**src/rtl/egress_port.sv**
```systemverilog
// Egress side of one switch output: a small circular buffer feeding a valid/ready link,
// with misroute/overflow drop accounting, a delivered-packet counter and a link-stall watchdog.
module egress_port #(
    parameter int PORT_ID      = 0,
    parameter int DEPTH        = 4,
    parameter int PACKET_WIDTH = 16,
    parameter int TIMEOUT      = 16
) (
    input  logic                    clk,
    input  logic                    rst_n,
    input  logic                    in_valid,
    input  logic [PACKET_WIDTH-1:0] in_data,
    output logic                    in_full,
    output logic                    link_valid,
    output logic [PACKET_WIDTH-1:0] link_data,
    input  logic                    link_ready,
    output logic                    misroute_err,
    output logic                    stall_err,
    output logic [7:0]              drop_cnt,
    output logic [15:0]             tx_cnt
);
    localparam int AW = $clog2(DEPTH);
    localparam int CW = AW + 1;
    localparam int SW = $clog2(TIMEOUT + 1);

    typedef enum logic {IDLE, SEND} state_t;

    state_t                  state_reg, state_next;
    logic [PACKET_WIDTH-1:0] buffer [DEPTH];
    logic [AW-1:0]           wr_ptr_reg, rd_ptr_reg;
    logic [CW-1:0]           count_reg;
    logic [SW-1:0]           stall_cnt_reg;
    logic                    misroute_reg;
    logic [7:0]              drop_cnt_reg;
    logic [15:0]             tx_cnt_reg;

    logic target_ok, wr_en, drop_en, handshake;

    // Full is decoded from the registered count only, so a same-cycle pop never frees a slot.
    assign in_full    = (count_reg == CW'(DEPTH));
    assign target_ok  = in_data[PORT_ID];
    assign wr_en      = in_valid && !in_full && target_ok;
    assign drop_en    = in_valid && (!target_ok || in_full);
    assign link_valid = (state_reg == SEND);
    assign handshake  = link_valid && link_ready;
    assign link_data  = buffer[rd_ptr_reg];

    assign misroute_err = misroute_reg;
    assign stall_err    = (stall_cnt_reg == SW'(TIMEOUT));
    assign drop_cnt     = drop_cnt_reg;
    assign tx_cnt       = tx_cnt_reg;

    // Storage carries no reset: contents are meaningless until written.
    always_ff @(posedge clk) begin
        if (wr_en) begin
            buffer[wr_ptr_reg] <= in_data;
        end
    end

    always_comb begin
        state_next = state_reg;
        case (state_reg)
            IDLE: if (count_reg != '0) state_next = SEND;
            SEND: if (handshake && count_reg == CW'(1) && !wr_en) state_next = IDLE;
            default: state_next = IDLE;
        endcase
    end

    always_ff @(posedge clk or negedge rst_n) begin
        if (!rst_n) begin
            state_reg     <= IDLE;
            wr_ptr_reg    <= '0;
            rd_ptr_reg    <= '0;
            count_reg     <= '0;
            stall_cnt_reg <= '0;
            misroute_reg  <= 1'b0;
            drop_cnt_reg  <= '0;
            tx_cnt_reg    <= '0;
        end else begin
            state_reg    <= state_next;
            misroute_reg <= in_valid && !target_ok;
            if (wr_en) begin
                wr_ptr_reg <= wr_ptr_reg + AW'(1);
            end
            if (handshake) begin
                rd_ptr_reg <= rd_ptr_reg + AW'(1);
                tx_cnt_reg <= tx_cnt_reg + 16'd1;
            end
            case ({wr_en, handshake})
                2'b10:   count_reg <= count_reg + CW'(1);
                2'b01:   count_reg <= count_reg - CW'(1);
                default: count_reg <= count_reg;
            endcase
            if (drop_en && drop_cnt_reg != 8'hFF) begin
                drop_cnt_reg <= drop_cnt_reg + 8'd1;
            end
            // Watchdog saturates at TIMEOUT so stall_err stays up until the link moves.
            if (state_reg == IDLE || handshake) begin
                stall_cnt_reg <= '0;
            end else if (stall_cnt_reg != SW'(TIMEOUT)) begin
                stall_cnt_reg <= stall_cnt_reg + SW'(1);
            end
        end
    end
endmodule

```
**config.mk**
```make
export PLATFORM = ihp-sg13g2
export DESIGN_NAME = egress_port
export DESIGN_NICKNAME = d
export VERILOG_FILES = /design/src/rtl/egress_port.sv
export SDC_FILE = /design/constraint.sdc
export NUM_CORES = 1
export LEC_CHECK = 0
export BUFFER_PORTS_ARGS = -buffer_cell sg13g2_buf_2
export CORE_MARGIN = 20
export CORE_UTILIZATION = 52
export CTS_BUF_LIST = sg13g2_buf_4 sg13g2_buf_8
export CTS_CLUSTER_DIAMETER = 120
export DETAILED_ROUTE_END_ITERATION = 6
export HOLD_SLACK_MARGIN = 0.08
export PLACE_DENSITY = 0.78
export SETUP_SLACK_MARGIN = 0.2
export SLEW_MARGIN = 15
export SYNTH_ARGS = -nofsm -noshare
export SYNTH_HDL_FRONTEND = slang
export SYNTH_SLANG_ARGS = --single-unit
```
**constraint.sdc**
```tcl
create_clock -name clk -period 1.2 [get_ports clk]
set_input_delay 0.24 -clock clk [delete_from_list [all_inputs] [get_ports clk]]
set_output_delay 0.24 -clock clk [all_outputs]
set_load 0.005 [all_outputs]
```
# --- Word level (Yosys, flattened, before mapping) ---
# Memories as Yosys holds them, arrays and structs flattened.
# Index checks and enable logic that the tools add are counted.
op_classes:
  addsub: 7
  n_eq_ne: 7
  muxes: 8
  bitwise_logic: 1
  reduce_logical: 16
ops:
  columns: ["operator", "count"]
  rows:
  - ["adder 16 x 1 -> 16 bit, second input constant", 1]
  - ["two-way mux 5 bit", 2]
  - ["adder 8 x 1 -> 8 bit, second input constant", 1]
  - ["logical AND 1 bit", 8]
  - ["!= test 8 bit, second input constant", 1]
  - ["case mux 3 bit (2 select lines)", 1]
  - ["adder 5 x 1 -> 5 bit, second input constant", 1]
  - ["equality test 5 bit, second input constant", 1]
  - ["!= test 5 bit, second input constant", 1]
  - ["adder 2 x 1 -> 2 bit, second input constant", 2]
  - ["two-way mux 1 bit", 4]
  - ["nonzero test 2 bit", 2]
  - ["adder 3 x 1 -> 3 bit, second input constant", 1]
  - ["equality test 3 x 1 -> 1 bit, second input constant", 1]
  - ["equality test 3 bit, second input constant", 1]
  - ["logical NOT 1 bit", 3]
  - ["nonzero test 3 bit", 1]
  - ["subtractor 3 x 1 -> 3 bit, second input constant", 1]
  - ["equality test 2 x 1 -> 1 bit, second input constant", 1]
  - ["equality test 2 bit, second input constant", 1]
  - ["logical OR 1 bit", 2]
  - ["case mux 1 bit (2 select lines)", 1]
  - ["NOT 1 bit", 1]
word_totals:
  reg_bits: 38
  ramBits: 64
  inputBits: 20
  output_inout_bits: 44
  elab_cells: 48
  n_memories: 1
memory_table:
  columns: ["memory", "depth", "width", "rd", "rd_ports_with_merged_regs", "write_ports", "line_no", "text"]
  rows:
  - ["buffer", 4, 16, 1, 0, 1, "29", "logic [PACKET_WIDTH-1:0] buffer [DEPTH];"]

# --- Longest topological paths before layout ---
# Gate-level depths: netlist of the first run.
logic_depth:
  ltp_word: 8
  ltp_mapped: 7
  mapped_depth_nobuf: 4

# --- Least setup slack after synthesis of the first run ---
# OpenSTA, ideal clock, no wires.
synth_path:
  path_kind: "input to register"
  startpoint: "in in_valid"
  endpoint: "mem buffer[1][10]"
  arrival_ns: 1.052
  required_time_ns: 1.078
  setup_slack_ns: 0.026
  cell_stages: 6
  path_buffers: 2
  path_cell_list: "and2_2 o21ai_1 buf_4 nor3_2 buf_8 mux2_1"
synth_via:
  elab_chain_len: 4
synth_lines:
  columns: ["element", "line_no", "text"]
  rows:
  - ["start, declared", "11", "input logic in_valid,"]
  - ["logical AND 1 bit (2 in series)", "42", "assign wr_en = in_valid && !in_full && target_ok;"]
  - ["two-way mux 1 bit", "55", "if (wr_en) begin"]
  - ["two-way mux 1 bit (not written as such)", "56", "buffer[wr_ptr_reg] <= in_data;"]
  - ["end, declared", "29", null]
# No other way between the ends.

# --- Final worst setup path of the first run ---
layout_path:
  startpoint: "reg rd_ptr_reg[0]"
  endpoint: "out link_data[3]"
layout_via:
  elab_chain_len: 1
layout_lines:
  columns: ["element", "line_no", "text"]
  rows:
  - ["start, declared", "30", "logic [AW-1:0] wr_ptr_reg, rd_ptr_reg;"]
  - ["start signal, assigned", "86", "rd_ptr_reg <= rd_ptr_reg + AW'(1);"]
  - ["memory (4 x 16 bit)", null, null]
  - ["end, declared", "15", "output logic [PACKET_WIDTH-1:0] link_data,"]
# No other way between the ends.

==> results.rst, run 1 <==
.. list-table::
   :header-rows: 1

   * - Metric
     - Value
   * - Run status
     - finished with violations
   * - Violated checks
     - fanout limit, setup timing
   * - Final Critical Period
     - 1.25 ns
   * - Starting DRC count in detailed routing
     - 133
   * - Die height
     - 165 um
   * - Post-detailed-routing wire length
     - 14.4 mm
   * - RR Startpoint
     - count_reg[0]
   * - Area of the mapped netlist
     - 8140 um2
   * - Detailed-route vias per instance
     - 5.60
   * - Dominant cell type by area after synthesis
     - sg13g2_dfrbpq_1
   * - Tapcell count
     - 0
   * - Cell area power density
     - 1180 nW/um2
   * - Achievable clock frequency
     - 0.800 GHz
   * - Peak supply drop
     - 17.4 mV
   * - Synthesis-to-layout area growth
     - 30.4%
   * - Worst setup path startpoint
     - rd_ptr_reg[0]
   * - Dpl cells
     - 465
   * - Antenna violations before repair
     - 0
   * - Cells taking the most area after synthesis
     - sg13g2_dfrbpq_1 (61%), sg13g2_mux2_1 (12%), sg13g2_mux4_1 (7.5%)
   * - Global-route wire length before repair
     - 20.9 mm
   * - Crit-path max FO
     - 7
   * - Starting utilization of the core area
     - 53.9%
   * - Crit path capture type
     - output port
   * - Final worst setup slack
     - -0.0494 ns
   * - Count of pins on the block boundary
     - 64
   * - Area share of the largest cell type after synthesis
     - 61.4%
   * - Final HPWL from detailed placement
     - 9.86 mm
   * - Final weighted congestion of routability-driven global placement
     - 0.492
   * - Worst EP required
     - 0.96 ns
   * - Number of clock sinks
     - 102
   * - Floorplan die area
     - 27300 um2
   * - Buffers on Ports
     - 63
   * - Maximum level of the CTS H-tree
     - 4
   * - Number of max-fanout violations in the final report
     - 1
   * - Element type at the critical path start
     - flop
   * - Number of synthesized register bits
     - 102
   * - Worst slew margin
     - 90.6%
   * - Least-Margin Pin Slew
     - 0.235 ns
   * - Origin of the worst min-delay path
     - in_data[4]
   * - Drt first pass iters
     - 4
   * - Antenna Diode Count
     - 0
   * - Sum of overflow across all layers after global routing
     - 0
   * - Final worst clock skew
     - 0.00611 ns
   * - Clock tree from TritonCTS
     - done
   * - Share of the cycle needed by the critical path after routing
     - 104%
   * - Filler-free cell count of the finished design
     - 541
   * - Number of max-cap violations
     - 0
   * - Area of the core
     - 15100 um2
   * - Clock buffers created by TritonCTS
     - 17
   * - RSZ-0062 raised after global routing
     - yes
   * - Final number of max-transition violations
     - 0
   * - Reg-to-Reg End
     - buffer[0][12]
   * - Max Root-Sink Buffers
     - 2
   * - Worst hold margin
     - 0.115 ns
   * - Worst-path clk slew
     - 0.04 ns
   * - Flip-flop count of the largest register, all copies and words added
     - 64
   * - Synthesized area divided by synthesized cell count
     - 26.2 um2
   * - Final TNS setup
     - -0.493 ns
   * - Average wire per cell in the routed design
     - 26.5 um
   * - Fraction of the core area covered by cells at the end of the flow
     - 70.4%
   * - Final hold violation count
     - 0
   * - Worst-skew pair later-pin latency
     - 0.34 ns
   * - Number of standard cells after synthesis
     - 311
   * - Global Route Usage Sum
     - 6.93%
   * - Via count of the first global-routing pass
     - 3106
   * - Unique cell type count in the Yosys netlist
     - 29
   * - Critical Path Sink
     - link_data[3]
   * - Number of endpoints failing setup at the final stage
     - 16
   * - Via count
     - 3028
   * - Leakage power summed over all cells
     - 0.367 uW
   * - Class of the tightest hold or removal check
     - input pin to flop
   * - R2R setup slack
     - 0 ns
   * - FP Rows
     - 32
   * - Sequential cell area fraction in the yosys report
     - 61.4%
   * - Die Width
     - 165 um
   * - Post-place setup slack
     - -0.0795 ns
   * - Largest net degree at the start of global routing
     - 17
   * - CTS root buffer
     - sg13g2_buf_4
   * - Data arrival time of the critical path
     - 1.01 ns
   * - Post-route DRC violation count
     - 0
   * - Layout net count
     - 548
   * - Antenna-violating nets left
     - 0
   * - Cell depth of the worst flop-to-flop path
     - 7
   * - Category of the critical setup timing path
     - flop to output port
   * - Fraction of layout instances using a drive strength above 1
     - 31.8%
   * - Synthesis Warnings
     - 1
-- Yosys cell counts (all sizes together) --
cell type	n
dfrbpq	102
mux2	62
xnor2	23
mux4	16
nand2	12
nor2	12
nor3	11
buf	10
nand3	10
inv	8
nand4	8
xor2	8
nand2b	5
nor4	5
o21ai	4
or2	4
and2	3
nor2b	3
a21oi	2
a21o	1
nand3b	1
tiehi	1
-- per-layer routing --
layer,share of wire (%),vias up,GRT usage (%),wire (um)
Metal5,0,-,0,0
Metal4,1.5,0,0.0507,213
Metal3,41,44,10.7,5830
Metal2,58,1394,17.8,8310
Metal1,-,1590,-,-
-- cell type report --
type | instances | area (um2)
Sequential cell | 102 | 5030
Timing Repair Buffer | 145 | 1560
Clock inverter | 15 | 81.6
Tie cell | 64 | 464
Inverter | 8 | 43.5
Fill cell | 619 | 4470
Multi-Input combinational cell | 190 | 3050
Clock buffer | 17 | 392
-- metrics by stage --
step                      total power (uW)  area, um2
after global placement               10100       9380
final                                12600      10600
after detailed placement             10200       9380
after global routing                 13100      10600
after CTS                            12400      10200
after floorplan                       9040       8660
-- critical path: stages (launching register included) --
cell and delay (ns):
sg13g2_dfrbpq_2 0.23, sg13g2_buf_8 0.11, sg13g2_mux4_1 0.24, sg13g2_buf_2 0.09
-- cells by family (layout without fill, tap and decap cells) --
kind of cell / count (synthesis) / count (layout) / synth area share (%)
buffers and inverters: 18 / 185 / 2.38
muxes: 78 / 78 / 21.5
xor gates and xnor gates: 31 / 31 / 5.53
AOI/OAI and AO/OA: 7 / 7 / 0.824
DFF: 102 / 102 / 61.4
and+or+nand+nor: 74 / 74 / 8.36
other: 1 / 64 / 0.0891
-- worst min path at each step --
stage,cells after the start,slack (ns),end
CTS,2,0.10,buffer[2][4]
detailed placement,1,0.27,tx_cnt[15]
floorplan,1,0.26,buffer[0][0]
finish,2,0.11,buffer[2][4]
global placement,1,0.27,tx_cnt[15]
global route,2,0.08,buffer[2][4]
-- where the power goes --
group | internal [uW] | switching (uW)
registers | 6540 | 583
logic | 2260 | 1270
clock network | 1040 | 855
-- repair_timing --
| action | 4_1_cts | 5_1_grt |
|---|---|---|
| hold buffers | 0 | 0 |
| setup buffers | 19 | 25 |
| setup endpoints to repair | 98 | 105 |
| pin swaps | 5 | 16 |
| resized for setup | 41 | 37 |
-- placed cells by master (no fill, tap or decap), types with 10 or more instances in the layout --
cell type,count
sg13g2_nor2_1,10
sg13g2_nand3_1,10
sg13g2_nand2_1,11
sg13g2_dfrbpq_2,18
sg13g2_tiehi,64
sg13g2_xnor2_1,23
sg13g2_buf_2,86
sg13g2_mux2_1,55
sg13g2_buf_1,36
sg13g2_mux4_1,16
sg13g2_dfrbpq_1,84
sg13g2_buf_8,36
sg13g2_inv_1,23
No activity file was read; power rests on OpenSTA's default activity.
==> run 2: changes to the inputs <==
--- a/config.mk
+++ b/config.mk
@@ -13,7 +13,7 @@
 export DETAILED_ROUTE_END_ITERATION = 6
 export HOLD_SLACK_MARGIN = 0.08
 export PLACE_DENSITY = 0.78
-export SETUP_SLACK_MARGIN = 0.2
+export SKIP_LAST_GASP = 1
 export SLEW_MARGIN = 15
 export SYNTH_ARGS = -nofsm -noshare
 export SYNTH_HDL_FRONTEND = slang
==> run 2 against run 1 <==
Effect of this change:
- the run still ends with fanout limit, setup timing unresolved
- clock power down 4%
- first-iteration DRC count increased by 12%
- routed wire length shrank 8.6%
- utilization decreased by 4.9 points
- register-to-register slack better by 0.07 ns
- sequential share of layout area rose by 3.2 points
- combinational power down 12%
- non-clock buffer count fell by 39
- highest routed layer unchanged
- flip-flop and latch count is the same
- critical path depth unchanged
- critical path type unchanged
- largest cell class unchanged
- via count is 7.0% lower
- count of clock-buffer cells in the layout unchanged
==> results.rst, run 2 (same netlist as run 1, synthesis figures left out) <==
.. list-table::
   :header-rows: 1

   * - Metric
     - Value
   * - Sum of overflow across all layers after global routing
     - 0 (unchanged)
   * - Category of the critical setup timing path
     - flop to output port
   * - Class of the tightest hold or removal check
     - input pin to flop
   * - Share of total power in combinational logic
     - 25.8% (-2.3 points)
   * - Worst slew margin
     - 90.2% (-0.44 points)
   * - Worst-skew pair later-pin latency
     - 0.33 ns (about the same)
   * - Final hold violation count
     - 0 (unchanged)
   * - Die Width
     - 165 um (unchanged)
   * - Global Route Usage Sum
     - 6.90% (-0.022 points)
   * - Final worst clock skew
     - 0.00521 ns (-0.000899 ns)
   * - Final Critical Period
     - 1.26 ns (+0.00924 ns)
   * - Final worst setup slack
     - -0.0586 ns (-0.00924 ns)
   * - Max Root-Sink Buffers
     - 2 (unchanged)
   * - Largest net degree at the start of global routing
     - 17 (unchanged)
   * - Worst-path clk slew
     - 0.04 ns (about the same)
   * - Worst EP required
     - 0.96 ns (about the same)
   * - Final weighted congestion of routability-driven global placement
     - 0.507 (+3.1%)
   * - Clock share of power
     - 15.3% (+0.2 points)
   * - Cell area power density
     - 1210 nW/um2 (+2.8%)
   * - Internal portion of total power
     - 9500 uW (-3.4%)
   * - Post-route DRC violation count
     - 0 (unchanged)
   * - Metal4 routed WL
     - 152 um (-29%)
   * - Antenna violations before repair
     - 0 (unchanged)
   * - Floorplan die area
     - 27300 um2 (unchanged)
   * - Number of clock sinks
     - 102 (unchanged)
   * - Global-route wire length before repair
     - 21.0 mm (+0.38%)
   * - Data arrival time of the critical path
     - 1.02 ns (about the same)
   * - Flip-flop count of the largest register, all copies and words added
     - 64 (unchanged)
   * - Starting DRC count in detailed routing
     - 149 (+12%)
   * - Least-Margin Pin Slew
     - 0.246 ns (+0.0110 ns)
   * - Tapcell count
     - 0 (unchanged)
   * - Origin of the worst min-delay path
     - in_data[3]
   * - Total length of routed Metal3 wires
     - 5.43 mm (-6.9%)
   * - Via count of the first global-routing pass
     - 3083 (-0.74%)
   * - RSZ-0062 raised after global routing
     - yes
   * - Starting utilization of the core area
     - 53.9% (unchanged)
   * - Antenna-violating nets left
     - 0 (unchanged)
   * - Final HPWL from detailed placement
     - 10.1 mm (+2.3%)
   * - Count of pins on the block boundary
     - 64 (unchanged)
   * - Layout net count
     - 509 (-7.1%)
   * - Share of the cycle needed by the critical path after routing
     - 105% (+0.77 points)
   * - Antenna Diode Count
     - 0 (unchanged)
   * - Most common library cell in the layout ignoring fill and taps
     - sg13g2_dfrbpq_1
   * - Commonest non-fill, non-tap cells in the layout
     - sg13g2_dfrbpq_1 (99), sg13g2_buf_2 (68), sg13g2_tiehi (64)
   * - Element type at the critical path start
     - flop
   * - Violated checks
     - fanout limit, setup timing
   * - Buffers on Ports
     - 63 (unchanged)
   * - Average wire per cell in the routed design
     - 26.4 um (-0.55%)
   * - FP Rows
     - 32 (unchanged)
   * - Power dissipated by switching net loads
     - 2510 uW (-7.5%)
   * - Worst setup path startpoint
     - rd_ptr_reg[0]
   * - Synthesis-to-layout area growth
     - 21.4%
   * - Post-place setup slack
     - -0.0704 ns (+0.00907 ns)
   * - Detailed-route vias per instance
     - 5.67 (+1.3%)
   * - Routed length on Metal2
     - 7.54 mm (-9.3%)
   * - Drt first pass iters
     - 5 (+1)
   * - Maximum level of the CTS H-tree
     - 4 (unchanged)
   * - Post-detailed-routing wire length
     - 13.1 mm (-8.6%)
   * - Number of max-fanout violations in the final report
     - 1 (unchanged)
   * - Fraction of layout instances using a drive strength above 1
     - 21.9% (-9.9 points)
   * - Number of max-cap violations
     - 0 (unchanged)
   * - Overall power
     - 12000 uW (-4.3%)
   * - Peak supply drop
     - 15.2 mV (-13%)
   * - RR Startpoint
     - count_reg[2]
   * - Number of endpoints failing setup at the final stage
     - 16 (unchanged)
   * - Area of the core
     - 15100 um2 (unchanged)
   * - Die height
     - 165 um (unchanged)
   * - Net switching share of the total power
     - 20.9% (-0.73 points)
   * - Clock buffers created by TritonCTS
     - 17 (unchanged)
   * - Leakage power summed over all cells
     - 0.389 uW (+5.9%)
   * - Clock tree from TritonCTS
     - done
   * - Crit-path max FO
     - 8 (+1)
   * - Run status
     - finished with violations
   * - CTS root buffer
     - sg13g2_buf_4
   * - Worst hold margin
     - 0.121 ns (+0.00650 ns)
   * - Flop pwr share
     - 58.9% (+2.2 points)
   * - Achievable clock frequency
     - 0.795 GHz (-0.73%)
   * - Crit path capture type
     - output port
   * - Via count
     - 2817 (-7.0%)
   * - Final number of max-transition violations
     - 0 (unchanged)
==> run 2: cell types whose count changed in the layout (fill, tap and decap cells not counted), moves of 3 or more <==
cell and delta:
sg13g2_dfrbpq_2 -15, sg13g2_nor4_1 +3, sg13g2_dfrbpq_1 +15, sg13g2_nor3_2 -5
sg13g2_buf_1 -5, sg13g2_buf_2 -18, sg13g2_nor4_2 -3, sg13g2_nor3_1 +5
sg13g2_buf_8 -17, sg13g2_inv_1 -5
==> run 2: area by class of cell <==
| type | count | area, um2 |
|---|---|---|
| inverter | 8 | 43.5 |
| fill | 706 | 5210 |
| clock inverter | 10 | 54.4 |
| tie | 64 | 464 |
| sequential | 102 | 5000 |
| timing repair buffer | 106 | 971 |
| multi-input combinational | 190 | 2960 |
| clock buffer | 17 | 392 |
==> run 2: worst paths after layout <==
path,end,slack (ns),cells after the start
max,link_data[14],-0.06,3
min,buffer[3][3],0.12,2
max reg2reg,buffer[0][9],0.07,5
min reg2reg,tx_cnt[15],0.28,1
max in group asynchronous,drop_cnt[3],0.77,2
min in group asynchronous,tx_cnt[10],0.14,1
==> run 2: power by group through the flow <==
stage                     clock, uW  sequential (uW)  combinational [uW]
after detailed placement          0             7120                3060
after global placement            0             7070                2990
after floorplan                   0             6940                2050
after global routing           1990             7190                3390
final                          1830             7080                3100
after CTS                      1870             7090                3150
==> run 2: layer usage <==
layer / share of wire, % / up-vias / global-route usage (%)
Metal5: 0 / - / 0
Metal4: 1.2 / 0 / 0.0507
Metal3: 41 / 35 / 10.5
Metal2: 57 / 1273 / 18.0
Metal1: - / 1509 / -
==> run 2: worst max-delay path, stage by stage, from the launching register on <==
cell and delay [ns]:
sg13g2_dfrbpq_2 0.23, sg13g2_buf_8 0.12, sg13g2_mux4_1 0.25, sg13g2_buf_2 0.09
==> run 2: what timing repair did <==
action / in CTS / in global routing
endpoints found under the setup margin: 22 / 34
hold buffers: 0 / 0
resized for setup: 10 / 5
pin swaps: 0 / 1
setup buffers: 0 / 1
==> run 2: per-stage QoR <==
stage	std cells	TNS [ns]	instance area [um2]	utilization, %
2_1_floorplan	374	0	8600	-
3_3_place_gp	469	-0.710	9360	62.0
3_5_place_dp	469	-0.804	9360	62.0
4_1_cts	496	-0.739	9860	65.3
5_1_grt	497	-1.55	9890	65.5
6_report	497	-0.461	9890	65.5
==> run 3: changes to the inputs <==
--- a/config.mk
+++ b/config.mk
@@ -7,12 +7,12 @@
 export LEC_CHECK = 0
 export BUFFER_PORTS_ARGS = -buffer_cell sg13g2_buf_2
 export CORE_MARGIN = 20
-export CORE_UTILIZATION = 52
+export CORE_UTILIZATION = 58
 export CTS_BUF_LIST = sg13g2_buf_4 sg13g2_buf_8
 export CTS_CLUSTER_DIAMETER = 120
 export DETAILED_ROUTE_END_ITERATION = 6
 export HOLD_SLACK_MARGIN = 0.08
-export PLACE_DENSITY = 0.78
+export PLACE_DENSITY = 0.82
 export SKIP_LAST_GASP = 1
 export SLEW_MARGIN = 15
 export SYNTH_ARGS = -nofsm -noshare
==> constraint.sdc (replaced) <==
create_clock -name clk -period 1.22 [get_ports clk]
set_input_delay 0.244 -clock clk [delete_from_list [all_inputs] [get_ports clk]]
set_output_delay 0.244 -clock clk [all_outputs]
set_load 0.005 [all_outputs]
==> run 3 against run 2 <==
Effect of this change:
- the flow still finishes with violations (fanout limit, setup timing)
- largest cell class unchanged
- flip-flop and latch count is the same
- critical path depth is the same
- clock power is essentially flat
- global-route usage grew 0.32 points
- final cell count grew 0.20%
- count of clock-buffer cells in the layout is the same
- critical path type unchanged
- power shrank 1.7%
- register-to-register slack gained 0.03 ns
- routed wire length shrank 0.89%
==> results.rst, run 3 (same netlist as run 1, synthesis figures left out) <==
.. list-table::
   :header-rows: 1

   * - Metric
     - Value
   * - Run status
     - finished with violations
   * - Violated checks
     - fanout limit, setup timing
   * - Antenna Diode Count
     - 0 (unchanged)
   * - Post-route DRC violation count
     - 0 (unchanged)
   * - Final worst clock skew
     - 0.00512 ns (-0.0000963 ns)
   * - CTS root buffer
     - sg13g2_buf_4
   * - Element type at the critical path start
     - flop
   * - Commonest non-fill, non-tap cells in the layout
     - sg13g2_dfrbpq_1 (100), sg13g2_buf_2 (75), sg13g2_tiehi (64)
   * - Leakage power summed over all cells
     - 0.286 uW (-26%)
   * - Starting DRC count in detailed routing
     - 145 (-2.7%)
   * - Via count of the first global-routing pass
     - 3064 (-0.62%)
   * - Worst-path clk slew
     - 0.04 ns (about the same)
   * - Flip-flop count of the largest register, all copies and words added
     - 64 (unchanged)
   * - Layout net count
     - 510 (+0.20%)
   * - Post-detailed-routing wire length
     - 13.0 mm (-0.89%)
   * - Data arrival time of the critical path
     - 1.00 ns (-0.02 ns)
   * - Final number of max-transition violations
     - 0 (unchanged)
   * - Detailed-route vias per instance
     - 5.70 (+0.51%)
   * - Fill cell count
     - 568 (-20%)
   * - Total length of routed Metal3 wires
     - 5.26 mm (-3.0%)
   * - Max Root-Sink Buffers
     - 2 (unchanged)
   * - Number of max-fanout violations in the final report
     - 1 (unchanged)
   * - Worst path slowest cell
     - sg13g2_mux4_1
   * - Number of max-cap violations
     - 0 (unchanged)
   * - Global-route wire length before repair
     - 20.7 mm (-1.4%)
   * - Longest individual stage delay on the worst path
     - 0.24 ns (about the same)
   * - Clock tree from TritonCTS
     - done
   * - Die height
     - 158 um (-4.0%)
   * - Peak supply drop
     - 19.9 mV (+31%)
   * - Final HPWL from detailed placement
     - 10.3 mm (+1.6%)
   * - Buffers on Ports
     - 63 (unchanged)
   * - Clock buffers created by TritonCTS
     - 17 (unchanged)
   * - Worst EP required
     - 0.98 ns (+0.02 ns)
   * - Crit-path max FO
     - 7 (-1)
   * - Dpl cells
     - 469 (unchanged)
   * - Ordered cell list for the critical path
     - buf_8, mux4_1, buf_2
   * - Antenna violations before repair
     - 0 (unchanged)
   * - Number of endpoints failing setup at the final stage
     - 10 (-6)
   * - Cell depth of the worst flop-to-flop path
     - 6 (+1)
   * - Metal2 GRT Util
     - 19.1% (+1.1 points)
   * - Die Width
     - 158 um (-4.0%)
   * - Share of the cycle needed by the critical path after routing
     - 102%
   * - Final hold violation count
     - 0 (unchanged)
   * - Final Critical Period
     - 1.24 ns
   * - Final standard cell area without fillers
     - 9870 um2 (-0.15%)
   * - Drt first pass iters
     - 4 (-1)
   * - Routed length on Metal2
     - 7.56 mm (+0.33%)
   * - Worst slew margin
     - 90.5% (+0.33 points)
   * - GRT Max-Usage Layer
     - Metal2
   * - Starting utilization of the core area
     - 60.8% (+6.9 points)
   * - Synthesis-to-layout area growth
     - 21.3%
   * - Maximum level of the CTS H-tree
     - 4 (unchanged)
   * - Class of the tightest hold or removal check
     - input pin to flop
   * - Via count
     - 2837 (+0.71%)
   * - Most common library cell in the layout ignoring fill and taps
     - sg13g2_dfrbpq_1
   * - Floorplan die area
     - 25100 um2 (-7.9%)
   * - Worst-skew pair later-pin latency
     - 0.33 ns (about the same)
   * - Global Route Usage Sum
     - 7.22% (+0.32 points)
   * - Filler-free cell count of the finished design
     - 498 (+0.20%)
   * - Cell Area, Placed
     - 9350 um2 (about the same)
   * - Global routing usage on Metal3
     - 10.7% (+0.23 points)
   * - RSZ-0062 raised after global routing
     - yes
   * - Worst hold path depth
     - 3 (+1)
   * - Final worst setup slack
     - -0.0215 ns (+0.0371 ns)
   * - FP Rows
     - 30 (-6.3%)
   * - Category of the critical setup timing path
     - flop to output port
   * - Sum of overflow across all layers after global routing
     - 0 (unchanged)
   * - Average wire per cell in the routed design
     - 26.1 um (-1.1%)
   * - Largest net degree at the start of global routing
     - 17 (unchanged)
   * - Tapcell count
     - 0 (unchanged)
   * - Number of clock sinks
     - 102 (unchanged)
   * - Antenna-violating nets left
     - 0 (unchanged)
   * - Cell area power density
     - 1200 nW/um2 (-1.5%)
   * - Metal4 routed WL
     - 153 um (+0.66%)
   * - Count of pins on the block boundary
     - 64 (unchanged)
   * - Global routing usage on Metal4
     - 0.126% (+0.075 points)
   * - Least-Margin Pin Slew
     - 0.238 ns (-0.00837 ns)
   * - Final weighted congestion of routability-driven global placement
     - 0.514 (+1.3%)
   * - Fraction of layout instances using a drive strength above 1
     - 22.3% (+0.36 points)
   * - Post-place setup slack
     - -0.0206 ns (+0.0498 ns)
   * - Achievable clock frequency
     - 0.805 GHz
   * - Area of the core
     - 13400 um2 (-11%)
   * - Crit path capture type
     - output port
## run 3: cell types whose count changed in the layout (fill, tap and decap cells not counted)
cell | before | now
sg13g2_nor4_2 | 1 | 0
sg13g2_nor4_1 | 4 | 5
sg13g2_dfrbpq_1 | 99 | 100
sg13g2_buf_4 | 5 | 2
sg13g2_buf_2 | 68 | 75
sg13g2_dfrbpq_2 | 3 | 2
sg13g2_buf_1 | 31 | 28
## run 3: area by class of cell
type / count / area (um2) / share of cell area, %
Clock buffer: 17 / 392 / 3.97
Clock inverter: 10 / 54.4 / 0.551
Inverter: 8 / 43.5 / 0.441
Multi-Input combinational cell: 190 / 2950 / 29.9
Sequential cell: 102 / 5000 / 50.6
Tie cell: 64 / 464 / 4.70
Timing Repair Buffer: 107 / 969 / 9.81
## run 3: worst paths after layout
| kind | startpoint | to | slack (ns) |
|---|---|---|---|
| worst max-delay path | rd_ptr_reg[0] | link_data[12] | -0.02 |
| worst min-delay path | in_data[0] | misroute_err | 0.12 |
| worst max register to register | count_reg[2] | drop_cnt[1] | 0.10 |
| worst min register to register | tx_cnt[15] | tx_cnt[15] | 0.28 |
| max in group asynchronous | rst_n | wr_ptr_reg[0] | 0.78 |
| min in group asynchronous | rst_n | tx_cnt[9] | 0.14 |
## run 3: timing repair
action                     CTS  global route
setup buffers                1             1
hold buffers                 0             0
pin swaps                    1             0
gates cloned                 0             0
setup endpoints to repair   26            23
resized for setup           10             3
## run 3: per-layer routing
layer / vias to the layer above / share of wire, %
Metal5: - / 0.16
Metal4: 3 / 1.2
Metal3: 40 / 40
Metal2: 1279 / 58
Metal1: 1515 / -
## run 3: worst max-delay path, delay by kind of cell, from the launching register on
family                 cells  cell delay (ns)
multiplexers               1             0.24
flip-flops                 1             0.23
buffers and inverters      2             0.20
## run 3: metrics by stage
stage	util, %	hold WS (ns)	TNS (ns)	power (uW)
floorplan	-	0.263	0	8850
CTS	73.6	0.105	-0.289	11900
detailed placement	69.8	0.273	-0.102	10000
finish	73.7	0.124	-0.0733	11800
global route	73.7	0.0948	-0.975	12400
global placement	69.8	0.270	0	9860
## run 3: power breakdown
part / switching (uW) / internal [uW]
logic: 1120 / 1940
registers: 548 / 6390
clock network: 794 / 1010
